`config.mk`:
```
export PLATFORM = asap7
export DESIGN_NAME = apb_regfile
export DESIGN_NICKNAME = d
export VERILOG_FILES = /design/src/rtl/apb_regfile.sv
export SDC_FILE = /design/constraint.sdc
export NUM_CORES = 1
export LEC_CHECK = 0
export ABC_AREA = 1
export BUFFER_PORTS_ARGS = -buffer_cell BUFx2_ASAP7_75t_R
export CORE_ASPECT_RATIO = 0.5
export CORE_UTILIZATION = 47
export CORNER = WC
export DETAILED_ROUTE_END_ITERATION = 12
export GPL_ROUTABILITY_DRIVEN = 0
export HOLD_SLACK_MARGIN = 12.0
export PLACE_DENSITY = 0.72
export SLEW_MARGIN = 20
export SYNTH_ARGS = -nofsm -noshare
export SYNTH_HDL_FRONTEND = slang
export SYNTH_SLANG_ARGS = --single-unit
```
`constraint.sdc`:
```
# times in ps, capacitances in fF
create_clock -name PCLK -period 520 [get_ports PCLK]
set_input_delay 78 -clock PCLK [delete_from_list [all_inputs] [get_ports PCLK]]
set_output_delay 78 -clock PCLK [all_outputs]
set_load 0.5 [all_outputs]
```
`src/rtl/apb_regfile.sv`:
```
// APB slave exposing a bank of read/write registers and a bank of read-only
// inputs, with configurable wait states and a saturating error counter.
module apb_regfile #(
  parameter int AWIDTH           = 4,
  parameter int DWIDTH           = 8,
  parameter int REGWN            = 5,
  parameter int REGRN            = 3,
  parameter int REGR_ADDR_OFFSET = 5,
  parameter int WAIT_STATES      = 0,
  parameter int RESET_VAL        = 0
) (
  input  logic                    PCLK,
  input  logic                    PRESET,
  input  logic                    PSEL,
  input  logic                    PENABLE,
  input  logic                    PWRITE,
  input  logic [AWIDTH-1:0]       PADDR,
  input  logic [DWIDTH-1:0]       PWDATA,
  output logic [DWIDTH-1:0]       PRDATA,
  output logic                    PREADY,
  output logic                    PSLVERR,
  input  logic [REGRN*DWIDTH-1:0] regr_in,
  output logic [REGWN*DWIDTH-1:0] regw_out,
  output logic [REGWN-1:0]        regw_wr,
  output logic [7:0]              err_cnt
);

  if (REGR_ADDR_OFFSET < REGWN || REGR_ADDR_OFFSET + REGRN > 2**AWIDTH) begin : g_bad_map
    $error("apb_regfile: read-only window overlaps read/write bank or exceeds address space");
  end

  typedef enum logic [1:0] {S_IDLE, S_WAIT, S_RESP} state_t;

  localparam logic [3:0]        WS_LOAD = 4'((WAIT_STATES > 0) ? WAIT_STATES - 1 : 0);
  localparam logic [DWIDTH-1:0] RST_VAL = DWIDTH'(RESET_VAL);

  state_t              state_q;
  logic [3:0]          cnt_q;
  logic [AWIDTH-1:0]   addr_q;
  logic                write_q;
  logic [DWIDTH-1:0]   wdata_q;
  logic [DWIDTH-1:0]   prdata_q;
  logic                pready_q;
  logic                pslverr_q;
  logic [REGWN-1:0]    regw_wr_q;
  logic [7:0]          err_cnt_q;
  logic [DWIDTH-1:0]   regw_q [REGWN];

  logic [AWIDTH-1:0]   dec_addr;
  logic                dec_write;
  logic                rw_hit;
  logic                ro_hit;
  logic                resp_err;
  logic                enter_resp;
  logic [DWIDTH-1:0]   rd_val;
  logic [REGWN-1:0]    wr_hot;

  // Decode looks at the live bus in IDLE (zero-wait case) and at the captured
  // request otherwise, so response data is always formed on the edge entering RESP.
  always_comb begin
    // NOTE: every combinational output gets a default first so no path infers a latch.
    dec_addr  = (state_q == S_IDLE) ? PADDR : addr_q;
    dec_write = (state_q == S_IDLE) ? PWRITE : write_q;
    rw_hit    = 1'b0;
    ro_hit    = 1'b0;
    rd_val    = '0;
    for (int k = 0; k < REGWN; k++) begin
      if (dec_addr == AWIDTH'(k)) begin
        rw_hit = 1'b1;
        rd_val = regw_q[k];
      end
    end
    for (int k = 0; k < REGRN; k++) begin
      if (dec_addr == AWIDTH'(REGR_ADDR_OFFSET + k)) begin
        ro_hit = 1'b1;
        rd_val = regr_in[k*DWIDTH +: DWIDTH];
      end
    end
    resp_err   = !(rw_hit || (ro_hit && !dec_write));
    enter_resp = ((state_q == S_IDLE) && PSEL && !PENABLE && (WAIT_STATES == 0)) ||
                 ((state_q == S_WAIT) && PSEL && (cnt_q == 4'd0));
  end

  always_comb begin
    wr_hot = '0;
    for (int k = 0; k < REGWN; k++) begin
      wr_hot[k] = write_q && (addr_q == AWIDTH'(k));
    end
  end

  // NOTE: sequential state uses non-blocking assignments only, so every
  // register samples pre-edge values regardless of statement order.
  always_ff @(posedge PCLK) begin
    if (PRESET) begin
      state_q   <= S_IDLE;
      cnt_q     <= '0;
      addr_q    <= '0;
      write_q   <= 1'b0;
      wdata_q   <= '0;
      prdata_q  <= '0;
      pready_q  <= 1'b0;
      pslverr_q <= 1'b0;
      regw_wr_q <= '0;
      err_cnt_q <= '0;
      // NOTE: the register bank is reset because software relies on RESET_VAL;
      // it is a handful of flops, not a RAM macro.
      for (int k = 0; k < REGWN; k++) regw_q[k] <= RST_VAL;
    end else begin
      regw_wr_q <= '0;
      pready_q  <= 1'b0;
      pslverr_q <= 1'b0;
      prdata_q  <= '0;
      case (state_q)
        S_IDLE: begin
          if (PSEL && !PENABLE) begin
            addr_q  <= PADDR;
            write_q <= PWRITE;
            wdata_q <= PWDATA;
            if (WAIT_STATES == 0) begin
              state_q <= S_RESP;
            end else begin
              state_q <= S_WAIT;
              cnt_q   <= WS_LOAD;
            end
          end
        end
        S_WAIT: begin
          if (!PSEL)                state_q <= S_IDLE;
          else if (cnt_q == 4'd0)   state_q <= S_RESP;
          else                      cnt_q   <= cnt_q - 4'd1;
        end
        S_RESP: begin
          state_q <= S_IDLE;
          if (pslverr_q) begin
            if (err_cnt_q != 8'hFF) err_cnt_q <= err_cnt_q + 8'd1;
          end else if (write_q) begin
            for (int k = 0; k < REGWN; k++) begin
              if (wr_hot[k]) regw_q[k] <= wdata_q;
            end
            regw_wr_q <= wr_hot;
          end
        end
        default: state_q <= S_IDLE;
      endcase
      if (enter_resp) begin
        pready_q  <= 1'b1;
        pslverr_q <= resp_err;
        prdata_q  <= (resp_err || dec_write) ? '0 : rd_val;
      end
    end
  end

  for (genvar g = 0; g < REGWN; g++) begin : g_out
    assign regw_out[g*DWIDTH +: DWIDTH] = regw_q[g];
  end

  assign PRDATA  = prdata_q;
  assign PREADY  = pready_q;
  assign PSLVERR = pslverr_q;
  assign regw_wr = regw_wr_q;
  assign err_cnt = err_cnt_q;

endmodule

```
==> results of run 1 <==
-- synth_stat cells, drive strengths merged --
cell    number  area [sq um]
AOI21       13          1.52
INV         80          3.53
NOR3         1         0.160
AND3         6         0.539
OA21        24          2.45
OR4          1         0.102
NOR2        44          4.49
AO21         2         0.175
BUF         27          2.57
OA31         1         0.219
NAND3       65          10.4
OA211        2         0.233
AND2        13          1.20
XOR2         4         0.642
AND4         1         0.102
NAND2       94          8.22
OAI21       52          6.07
DFFHQN      77          22.5
-- sequential cells by signal (all words and copies together), names as in the netlist --
register,count
state_q,1
PSLVERR,1
err_cnt,8
wdata_q,8
PREADY,1
write_q,1
PRDATA,8
regw_q,40
addr_q,4
regw_wr,5
-- where the power goes --
part	switching [uW]	internal (uW)	total [uW]
Sequential	1.37	140	141
Clock	47.3	60.4	108
Combinational	24.6	12.3	37.7
Total	73.3	213	287
-- through the flow --
step	cell area [sq um]	setup WS [ps]	hold WS, ps	power (uW)
2_1_floorplan	65.1	104	95.1	178
3_3_place_gp	72.5	64.5	108	184
3_5_place_dp	72.5	56.8	109	184
4_1_cts	74.6	48.9	15.1	286
5_1_grt	75.0	32.1	12.2	293
6_report	75.0	51.3	18.1	287
-- cell families after synthesis --
kind of cell	Yosys count	share of synthesized area (%)
and+or+nand+nor	225	38.8
xor gates and xnor gates	4	0.986
buffers and inverters	107	9.36
DFF	77	34.5
AOI/OAI and AO/OA	94	16.4
-- repair_timing --
action | 4_1_cts | 5_1_grt
setup buffers | 0 | 0
gates resized for setup | 0 | 0
endpoints found under the hold margin | 0 | 6
hold buffers | 0 | 6
endpoints found under the setup margin | 0 | 0
-- worst register-to-register path: cells and delay by family (launching register included) --
kind	cells	stage delay, ps
AOI/OAI and AO/OA	2	111
buffers and inverters	2	86
DFF	1	79
and+or+nand+nor	3	170
-- final timing paths --
| path | from | end | slack, ps | depth (start not counted) |
|---|---|---|---|---|
| worst min-delay path | PWDATA[6] | wdata_q[6] | 18 | 2 |
| worst max-delay path | state_q[1] | regw_q[0][14] | 51 | 7 |
| worst min register to register | regw_q[0][30] | regw_q[0][30] | 110 | 3 |
| worst max register to register | state_q[1] | regw_q[0][14] | 51 | 7 |
-- area by class of cell --
cell class | count | area [sq um] | area share (%)
clock buffers | 14 | 2.04 | 2.72
clock inverters | 1 | 0.0729 | 0.0972
flip-flops and latches | 77 | 22.5 | 29.9
multi-input cells | 323 | 36.5 | 48.7
well taps | 60 | 1.75 | 2.33
inverters | 80 | 3.53 | 4.70
repair buffers | 116 | 8.63 | 11.5
-- metal layers --
metal | share of wire, % | GRT usage (%) | vias up
M1 | - | - | 1789
M2 | 42 | 19.5 | 2345
M3 | 46 | 16.5 | 219
M4 | 8.0 | 3.75 | 69
M5 | 3.5 | 2.48 | 0
M6 | 0 | 0 | 0
M7 | 0 | 0 | -
==> impl.org, run 1 <==
** Run status
- Result of the run :: complete, no violations

** Die
- Placeable core region :: 134 sq um
- The die covers 192 sq um.
- Starting density of the core :: 48.5%
- The floorplan step set the die height to 10.3 microns.
- Standard-cell rows :: 30
- Horizontal die dimension :: 18.6 microns
- Count of pins on the block boundary :: 104

** Timing
- Setup repair after global routing left no endpoint under its margin.
- The number of max-slew violations in the final report is 0.
- Fin crit period :: 469 ps
- At the pin with the least slew margin, the transition time is 193 ps.
- Number of hold violations in the final report :: 0
- Maximum clock rate :: 2130 MHz
- Largest clock skew in the final design :: 6.74 ps
- Ratio of final minimum period to clock period :: 90.1%
- Sum Neg Setup Slack :: 0 ps
- Setup Viol. Count Final :: 0
- Headroom to the max-slew limit came out at 39.8%.

** Setup path
- For the worst setup path, the data arrival time is 537 ps.
- Worst path bufs/invs :: 2
- Sort of element at the end of the critical path :: register
- In this design, the stage delay of the slowest critical-path cell is 79 ps.
- Required time of the critical path :: 588 ps
- The cell family contributing the most delay on the critical path is simple AND/OR/NAND/NOR gates.
- Cell chain of the critical path :: BUFx3, INVx2, AND3x2, NAND2x1, OAI21x1, NAND2x1, OAI21x1
- Critical Path Fanout Max :: 17
- By startpoint and endpoint, the worst setup path is classified as reg2reg.
- The slowest stage of the critical path is the DFFHQNx1 cell.
- STA classifies the critical path startpoint as a register.

** Detailed routing
- Detailed routing placed a total of 108 microns of wire on M4.
- M3 routed wirelength :: 622 microns
- Final Routed Wirelength :: 1.34 mm
- DR vias/cell :: 6.59
- Residual DRC :: 0
- The detailed router finished its first iteration with 67 violations.
- Post-route ant nets :: 0
- Total iterations of the first detailed-routing run :: 3
- Vias :: 4422
- Routed wire length per instance :: 2.00 microns
- M2 Wirelength :: 566 microns

** Global routing
- After global routing the overflow that remains totals 0.
- Global routing consumed, over all layers together, 8.66% of the routing resources.
- Maximum number of pins on one net before global-route repair :: 33
- Wire length of the first global-routing pass :: 2.09 mm
- Via count of the first global-routing pass :: 4101

** Layout
- Area Growth Syn to Fin :: 15.3%
- After the flow finishes, the layout carries non-filler instances totaling 671.
- End-of-flow core utilization :: 55.9%
- Final antenna diode count :: 0
- The library cell used most frequently in the layout, excluding fill and tap cells, is BUFx2.
- Of the cells placed in the final design, the portion with a size suffix greater than 1 is 30.9%.
- Fill cells in the final layout number 740.
- After the last flow step, the layout net total stands at 648.
- Leaving out fill and tap cells, the most frequent cells in the layout are BUFx2, NAND2x1, INVx1, DFFHQNx1, NAND3x1.

** Pwr
- For this design the static power due to leakage is 0.945 uW.
- Worst vdd ir :: 0.00178 V
- Power density of the placed cells :: 3820 nW/um^2

** Clock network
- In this run the deepest clock path goes through 2 buffers.
- Clock input transition at the sequential cells of the worst setup and hold paths :: 37 ps
- The later pin in the worst-skew pair is clocked with a latency of 92 ps.
- Buffers inserted during clock tree synthesis total 9.
- TritonCTS built the clock tree.
- In this run the number of H-tree levels came out at 3.
- Buffer cell driving the clock tree root :: BUFx4
- Clock tree synthesis found a total of 77 sinks.

** Placed design
- Placed insts :: 650
- During placement, the flow inserted port buffers numbering 103.
- Dpl hpwl :: 1.03 mm

** Logic synthesis
- Synthesis produced 507 cells.
- For this run, the number of Yosys warnings is 1.
- Synth Net Count :: 548
- Number of synthesized register bits :: 77
- Register area share after synthesis :: 34.5%
- Area of the mapped netlist :: 65.1 sq um
- Mean Syn Cell Area :: 0.128 sq um
- Count of unique library cells instantiated by Yosys :: 25

** Run
- Max-capacitance violation count :: 0

** Min path
- The path class of the tightest hold or removal check is in2reg.
(Power assumes the default switching activity.)
==> run 2: changes to the inputs <==
Settings changed: ABC_AREA 1 to unset, ABC_CLOCK_PERIOD_IN_PS set to 520, PLACE_DENSITY 0.72 to 0.73, SLEW_MARGIN 20 to unset.
==> run 2 against run 1 <==
Sequential power is essentially flat. Clock-buffer cell count increased by 1. Sequential share of layout area up 4.1 points. Highest routed layer unchanged.
==> impl.org, run 2 <==
** Clock network
- Deepest clock path buffer count :: 2
- # resized after CTS :: 0
- Buffer cell driving the clock tree root :: BUFx4
- Number of post-CTS setup repair buffers :: 0
- Total number of clock tree sinks :: 77
- Hold bufs inserted after CTS :: 0
- Clock input transition at the sequential cells of the worst setup and hold paths :: 39 ps
- Depth of the CTS H-tree :: 3
- The clock reaches the later pin of the worst-skew pair after 93 ps.
- TritonCTS clock tree :: done
- The number of clock buffers added by TritonCTS is 9.

** Pwr
- Total power :: 312 uW
- In this run the power density over the cells is 4720 nW/um^2.
- Worst vdd ir :: 0.00161 V
- Leakage power total :: 0.916 uW

** Setup path
- The most critical setup path has its startpoint at state_q[1].
- STA classifies the critical path endpoint as a register.
- The worst register-to-register path begins at state_q[1].
- Endpoint of the most critical register-to-register path :: PRDATA[5]
- FF-to-FF path depth :: 6
- Setup slack on the worst reg-to-reg path comes out at 56 ps.
- Critical Path Fanout Max :: 20
- Kind of start point of the critical path :: register
- Critical path arrival :: 555 ps
- The setup path with the least slack is of type reg2reg.
- At the worst endpoint, the required time is 610 ps.

** Layout
- Post-layout net count :: 575
- Non-filler cells, final :: 595
- Most common cell after layout, fill and taps aside :: BUFx2
- Cells with a size suffix above 1 make up 37.1% of the layout.
- The register with the most flip-flops in the layout has 40 of them.
- Register with the most flip-flops :: regw_q
- Commonest cells after routing, fill and taps aside :: BUFx2, DFFHQNx1, INVx1, OR3x1, OAI21x1
- Area of all placed cells without fillers :: 66.0 sq um
- Final antenna diode count :: 0
- Area Growth Syn to Fin :: 14.3%

** Detailed routing
- After detailed routing, the M4 layer carries 144 microns of wire.
- The detailed router put a total of 514 microns of wire on M2.
- DR vias/cell :: 7.44
- In this run, the number of DRC markers left after iteration 0 of detailed routing was 129.
- For this block, the via count after detailed routing is 4426.
- Post-route ant nets :: 0
- After detailed routing, the number of remaining DRC violations is 0.
- Wire segments on M3 add up to 564 microns in the final route.
- The first detailed-routing pass took 4 iterations.
- Dividing the detail-routed wire length by the instance count gives 2.16 microns.
- Final Routed Wirelength :: 1.28 mm

** Timing
- Largest clock skew in the final design :: 6.17 ps
- The final critical path takes up 89.3% of the cycle.
- Setup violations remaining at the end of the flow were counted as 0.
- Measured against its own limit, the worst slew margin works out to 39.7%.
- Setup repair after global routing left no endpoint under its margin.
- Maximum clock rate :: 2150 MHz
- Fin. max-slew vios :: 0
- Fin crit period :: 464 ps
- Sum Neg Setup Slack :: 0 ps
- The total count of hold-check failures in the final report came to 0.
- Tightest Pin Transition :: 193 ps

** Logic synthesis
- Summing the sequential cell areas from Yosys gives 38.9% of the chip area.
- Post-Syn Instances :: 459
- Yosys attributes the largest share of cell area to DFFHQNx1, OAI21x1, OR3x1.
- The mapped netlist covers 57.8 sq um.
- Summing the areas of all compound-gate instances in the mapped netlist gives 25.3% of the synthesized area.
- For this run, the number of Yosys warnings is 1.
- The number of nets handed over by synthesis was 500.
- After synthesis, the most frequently instantiated cells are DFFHQNx1, INVx1, OR3x1, OAI21x1, BUFx2.
- The biggest area contributor in the post-synthesis netlist is DFFHQNx1.
- XOR/XNOR share of the synthesized area :: 0.278%
- Among all flip-flop cells after synthesis, the most frequent one is DFFHQNx1.
- In the synthesized netlist the async set-or-reset flop fraction comes to 0%.
- Post-synthesis simple-gate area fraction :: 22.5%
- Of the total synthesized cell area, the portion taken by full adders, half adders and majority gates is 0%.
- Counting flops and latches in the post-synthesis netlist gives 77.
- Dividing the synthesized area by the synthesized cell count gives 0.126 sq um.
- Counting distinct cell types in the post-synthesis netlist gives 32.
- Dominant combinational cell family by area after synthesis :: compound AO/OA/AOI/OAI gates
- Leading cell type by number of instances after synthesis :: DFFHQNx1
- Of the post-synthesis cell area, the dominant cell type holds 38.9%.

** Min path
- The worst hold path begins at PWDATA[7].
- The path with the worst hold slack has its endpoint at wdata_q[7].
- The tightest min-delay check is of the in2reg type.
- The worst hold path passes through 2 cells.

** Placed design
- Once placement completed, the tool counted placed cells totaling 579.
- Placed inst area :: 63.2 sq um
- The wire-length estimate of the detail-placed layout is 1.01 mm.
- Buffers placed on the I/O ports in this run total 103.

** Die
- The core region is 118 sq um.
- Standard-cell rows :: 28
- Die Ht :: 9.84 microns
- Count of pins on the block boundary :: 104
- Starting density of the core :: 49.0%
- The die covers 174 sq um.
- Horizontal die dimension :: 17.7 microns

** Run
- Max-capacitance violation count :: 0

** Global routing
- Remaining Overflow, GRT :: 0
- The first global-routing pass estimated 2.01 mm of wire.
- Maximum number of pins on one net before global-route repair :: 41
- The via count of the first global-routing pass is 4021.
- Total Routing Usage GR :: 9.08%

** Run status
- The flow ran to the end, and the final reports show no timing, DRC or antenna violations.
## run 2: changes by cell type after synthesis, moves of 14 or more
cell     before  now
OA211x2       2   20
NOR2x1       33    7
OR3x1         0   52
AND3x1        5   19
AO21x1        2   19
BUFx2         6   26
NAND3x1      65    0
NAND2x1      94   24
## run 2: worst max-delay path by stage
stage	endpoint	slack [ps]	cells past startpoint
after global placement	PRDATA[5]	73	6
after detailed placement	PRDATA[5]	65	6
after global routing	PRDATA[5]	42	6
after floorplan	PRDATA[5]	101	9
after CTS	PRDATA[5]	57	6
final	PRDATA[5]	56	6
## run 2: report_power, final
| part | internal, uW | total, uW | switching [uW] |
|---|---|---|---|
| clock | 85.4 | 136 | 50.2 |
| combinational | 14.8 | 32.4 | 16.9 |
| sequential | 140 | 144 | 3.88 |
| total | 240 | 312 | 71.0 |
## run 2: cells by family (layout without fill, tap and decap cells)
group,Yosys count,in the layout
DFF,77,77
AOI/OAI and AO/OA,123,123
buffers and inverters,119,199
and+or+nand+nor,139,139
xor gates and xnor gates,1,1
## run 2: stage by stage
stage / worst slack, ps / utilization [%] / hold WS [ps]
6_report: 55.5 / 56.0 / 28.3
5_1_grt: 41.6 / 56.0 / 21.5
4_1_cts: 56.7 / 56.0 / 27.6
3_5_place_dp: 65.4 / 53.6 / 76.1
3_3_place_gp: 73.0 / 53.6 / 75.6
2_1_floorplan: 101 / - / 74.1
## run 2: layout make-up
cell class,instances,area [sq um]
fill,662,51.9
multi-input combinational,263,27.8
sequential,77,22.5
timing repair buffer,111,8.12
inverter,72,3.21
clock buffer,15,2.76
tap,56,1.63
clock inverter,1,0.0729
## run 2: critical path: stages, from the launching register on
cell	delay, ps
DFFHQNx1	125
INVx5	46
OR3x1	43
OAI21x1	68
OA211x2	93
OR2x2	37
OA211x2	47
## run 2: per-layer routing
layer / vias to the layer above / track usage [%] / share of wire (%)
M7: - / 0 / 0
M2: 2314 / 22.0 / 40
M6: 0 / 0 / 0
M3: 346 / 15.9 / 44
M5: 0 / 3.43 / 4.8
M1: 1692 / - / -
M4: 74 / 3.22 / 11
==> run 3: changes to the inputs <==
Settings changed: CAP_MARGIN set to 30, CELL_PAD_IN_SITES_DETAIL_PLACEMENT set to 1, CELL_PAD_IN_SITES_GLOBAL_PLACEMENT set to 1, CORE_UTILIZATION 47 to 42, PLACE_DENSITY 0.73 to 0.82.
==> run 3 against run 2 <==
Clock-buffer cell count shrank 2. Non-clock buffer count is 1 lower. Design area decreased by 1.9%. Critical path type unchanged.
==> impl.org, run 3 (synthesis gave the netlist of run 2 again) <==
** Run status
- Result of the run :: complete, no violations

** Layout
- regw_q holds more flip-flops than any other register.
- Area Growth Syn to Fin :: 12.2%
- Summing all multi-input logic gate instances after layout gives 27.8 sq um.
- Fraction of layout instances using a drive strength above 1 :: 37.0%
- Filler cell count in the final layout :: 922
- Post-layout net count :: 574
- Leaving out fill and tap cells, the most frequent cell in the layout is BUFx2.
- Summing all non-filler instances in the final layout gives an area of 64.8 sq um.
- Largest register FFs :: 40
- Commonest cells after routing, fill and taps aside :: BUFx2, DFFHQNx1, INVx1, OR3x1, OAI21x1
- Summing all flip-flop and latch instances after layout gives 22.5 sq um.
- Non-filler cells, final :: 598
- Final antenna diode count :: 0

** Global routing
- The first global-routing pass estimated 2.17 mm of wire.
- Remaining Overflow, GRT :: 0
- Maximum number of pins on one net before global-route repair :: 41
- Total Routing Usage GR :: 9.03%
- Via count of the first global-routing pass :: 4223

** Placed design
- Placed inst area :: 63.3 sq um
- Number of buffers added on ports :: 103
- The number of placed instances, taps included, is 582.
- Dpl hpwl :: 1.12 mm

** Setup path
- For this design, the slowest cell found on the critical path is DFFHQNx1.
- Kind of start point of the critical path :: register
- Cell chain of the critical path :: INVx5, OR3x1, OAI21x1, OA211x2, OR2x2, OA211x2
- By instance count, the cell type seen most on the critical path is OA211x2.
- Setup CP Type :: reg2reg
- For the worst setup path, the data required time is 609 ps.
- Sort of element at the end of the critical path :: register
- On the worst path, the slowest cell contributes a delay of 121 ps.
- Grouping stages by cell kind, the critical path spends the most delay in compound AO/OA/AOI/OAI gates.
- Of all nets on the critical path, the largest fanout is 20.
- Data arrives at the worst endpoint at 553 ps.
- Worst path bufs/invs :: 1

** Detailed routing
- Once detail routing completed, the nets flagged for antenna violations numbered 0.
- For this block, the via count after detailed routing is 4466.
- After detailed routing, the wire length on M2 is 576 microns.
- After detailed routing, the number of remaining DRC violations is 0.
- In the detailed route, the total length drawn on M4 is 124 microns.
- Dividing the detail-routed wire length by the instance count gives 2.36 microns.
- Using the TritonRoute via totals, the vias-per-cell ratio works out to 7.47.
- M3 routed wirelength :: 653 microns
- The highest layer touched by signal routing is M5.
- Detailed router's first-iteration violation count :: 94
- The first TritonRoute pass finished after 3 iterations.
- Final Routed Wirelength :: 1.41 mm

** Pwr
- Across the VDD grid, the largest voltage drop is 0.00127 V.
- Int Pwr :: 191 uW
- Reg power frac :: 55.4%
- Switching part of the total :: 26.4%
- For this design the static power due to leakage is 0.884 uW.
- In this run the power spent charging and discharging nets is 68.8 uW.
- Power density of the placed cells :: 4010 nW/um^2
- Total power for the finished layout comes to 260 uW.
- Relative contribution of combinational cells to total power :: 12.6%
- The clock network is responsible for 32.1% of the overall power.

** Run
- Max-cap violations in this run came to 0.

** Clock network
- Buffer cell driving the clock tree root :: BUFx4
- Gates resized during post-CTS repair numbered 0.
- Total number of clock tree sinks :: 77
- Depth of the CTS H-tree :: 3
- The number of clock buffers added by TritonCTS is 9.
- For the worst-skew pair, the clock arrives at the later sink with an insertion delay of 92 ps.
- Hold bufs inserted after CTS :: 0
- TritonCTS clock tree :: done
- Clock input transition at the sequential cells of the worst setup and hold paths :: 36 ps
- Post-CTS timing repair inserted 0 buffers for setup.
- Deepest clock path buffer count :: 2

** Min path
- Hold crit path type :: in2reg

** Timing
- At the pin with the least slew margin, the transition time is 200 ps.
- Between clock sinks in the finished design, the worst skew comes to 5.20 ps.
- Setup violations remaining at the end of the flow were counted as 0.
- Worst-case headroom to the max-slew limit :: 37.6%
- Fin. max-slew vios :: 0
- Sum Neg Setup Slack :: 0 ps
- Ratio of final minimum period to clock period :: 89.3%
- For this run, the top clock speed supported by timing is 2150 MHz.
- Setup repair after global routing missed its margin :: false
- Number of hold violations in the final report :: 0
- Subtracting the final worst setup slack from the clock period gives 464 ps.

** Die
- The floorplan step set the die width to 18.6 microns.
- Starting density of the core :: 43.2%
- The die covers 191 sq um.
- After floorplanning, the core was divided into 30 placement rows.
- Die Ht :: 10.3 microns
- Placeable core region :: 134 sq um
- In this run the count of I/O pins placed on the die edge is 104.
run 3: area by class of cell:
| cell class | count | share of cell area, % |
|---|---|---|
| clock inverters | 3 | 0.337 |
| multi-input cells | 263 | 42.9 |
| inverters | 72 | 4.95 |
| flip-flops and latches | 77 | 34.6 |
| clock buffers | 13 | 2.07 |
| well taps | 60 | 2.70 |
| repair buffers | 110 | 12.4 |
run 3: power by group through the flow:
stage          Combinational (uW)  Sequential, uW  Clock [uW]
2_1_floorplan                29.1             148           0
3_3_place_gp                 32.0             150           0
3_5_place_dp                 32.4             150           0
4_1_cts                      32.4             144        84.3
5_1_grt                      34.2             144        88.1
6_report                     32.7             144        83.4
run 3: final timing paths:
check / slack [ps] / cells after the start / startpoint / to
setup reg to reg: 56 / 6 / state_q[1] / PRDATA[5]
setup / recovery: 56 / 6 / state_q[1] / PRDATA[5]
hold reg to reg: 76 / 1 / regw_q[0][14] / regw_q[0][14]
hold / removal: 32 / 2 / PWDATA[2] / wdata_q[2]
run 3: metrics by stage:
stage | setup slack [ps] | hold slack [ps] | utilization, %
2_1_floorplan | 101 | 74.1 | -
3_3_place_gp | 70.8 | 75.8 | 47.3
3_5_place_dp | 62.8 | 76.5 | 47.3
4_1_cts | 62.5 | 28.1 | 48.4
5_1_grt | 39.5 | 25.9 | 48.4
6_report | 55.5 | 32.1 | 48.4
run 3: layer usage:
metal | vias to the layer above | GRT usage (%)
M1 | 1690 | -
M2 | 2438 | 20.9
M3 | 263 | 17.0
M4 | 75 | 3.32
M5 | 0 | 3.01
M6 | 0 | 0
M7 | - | 0
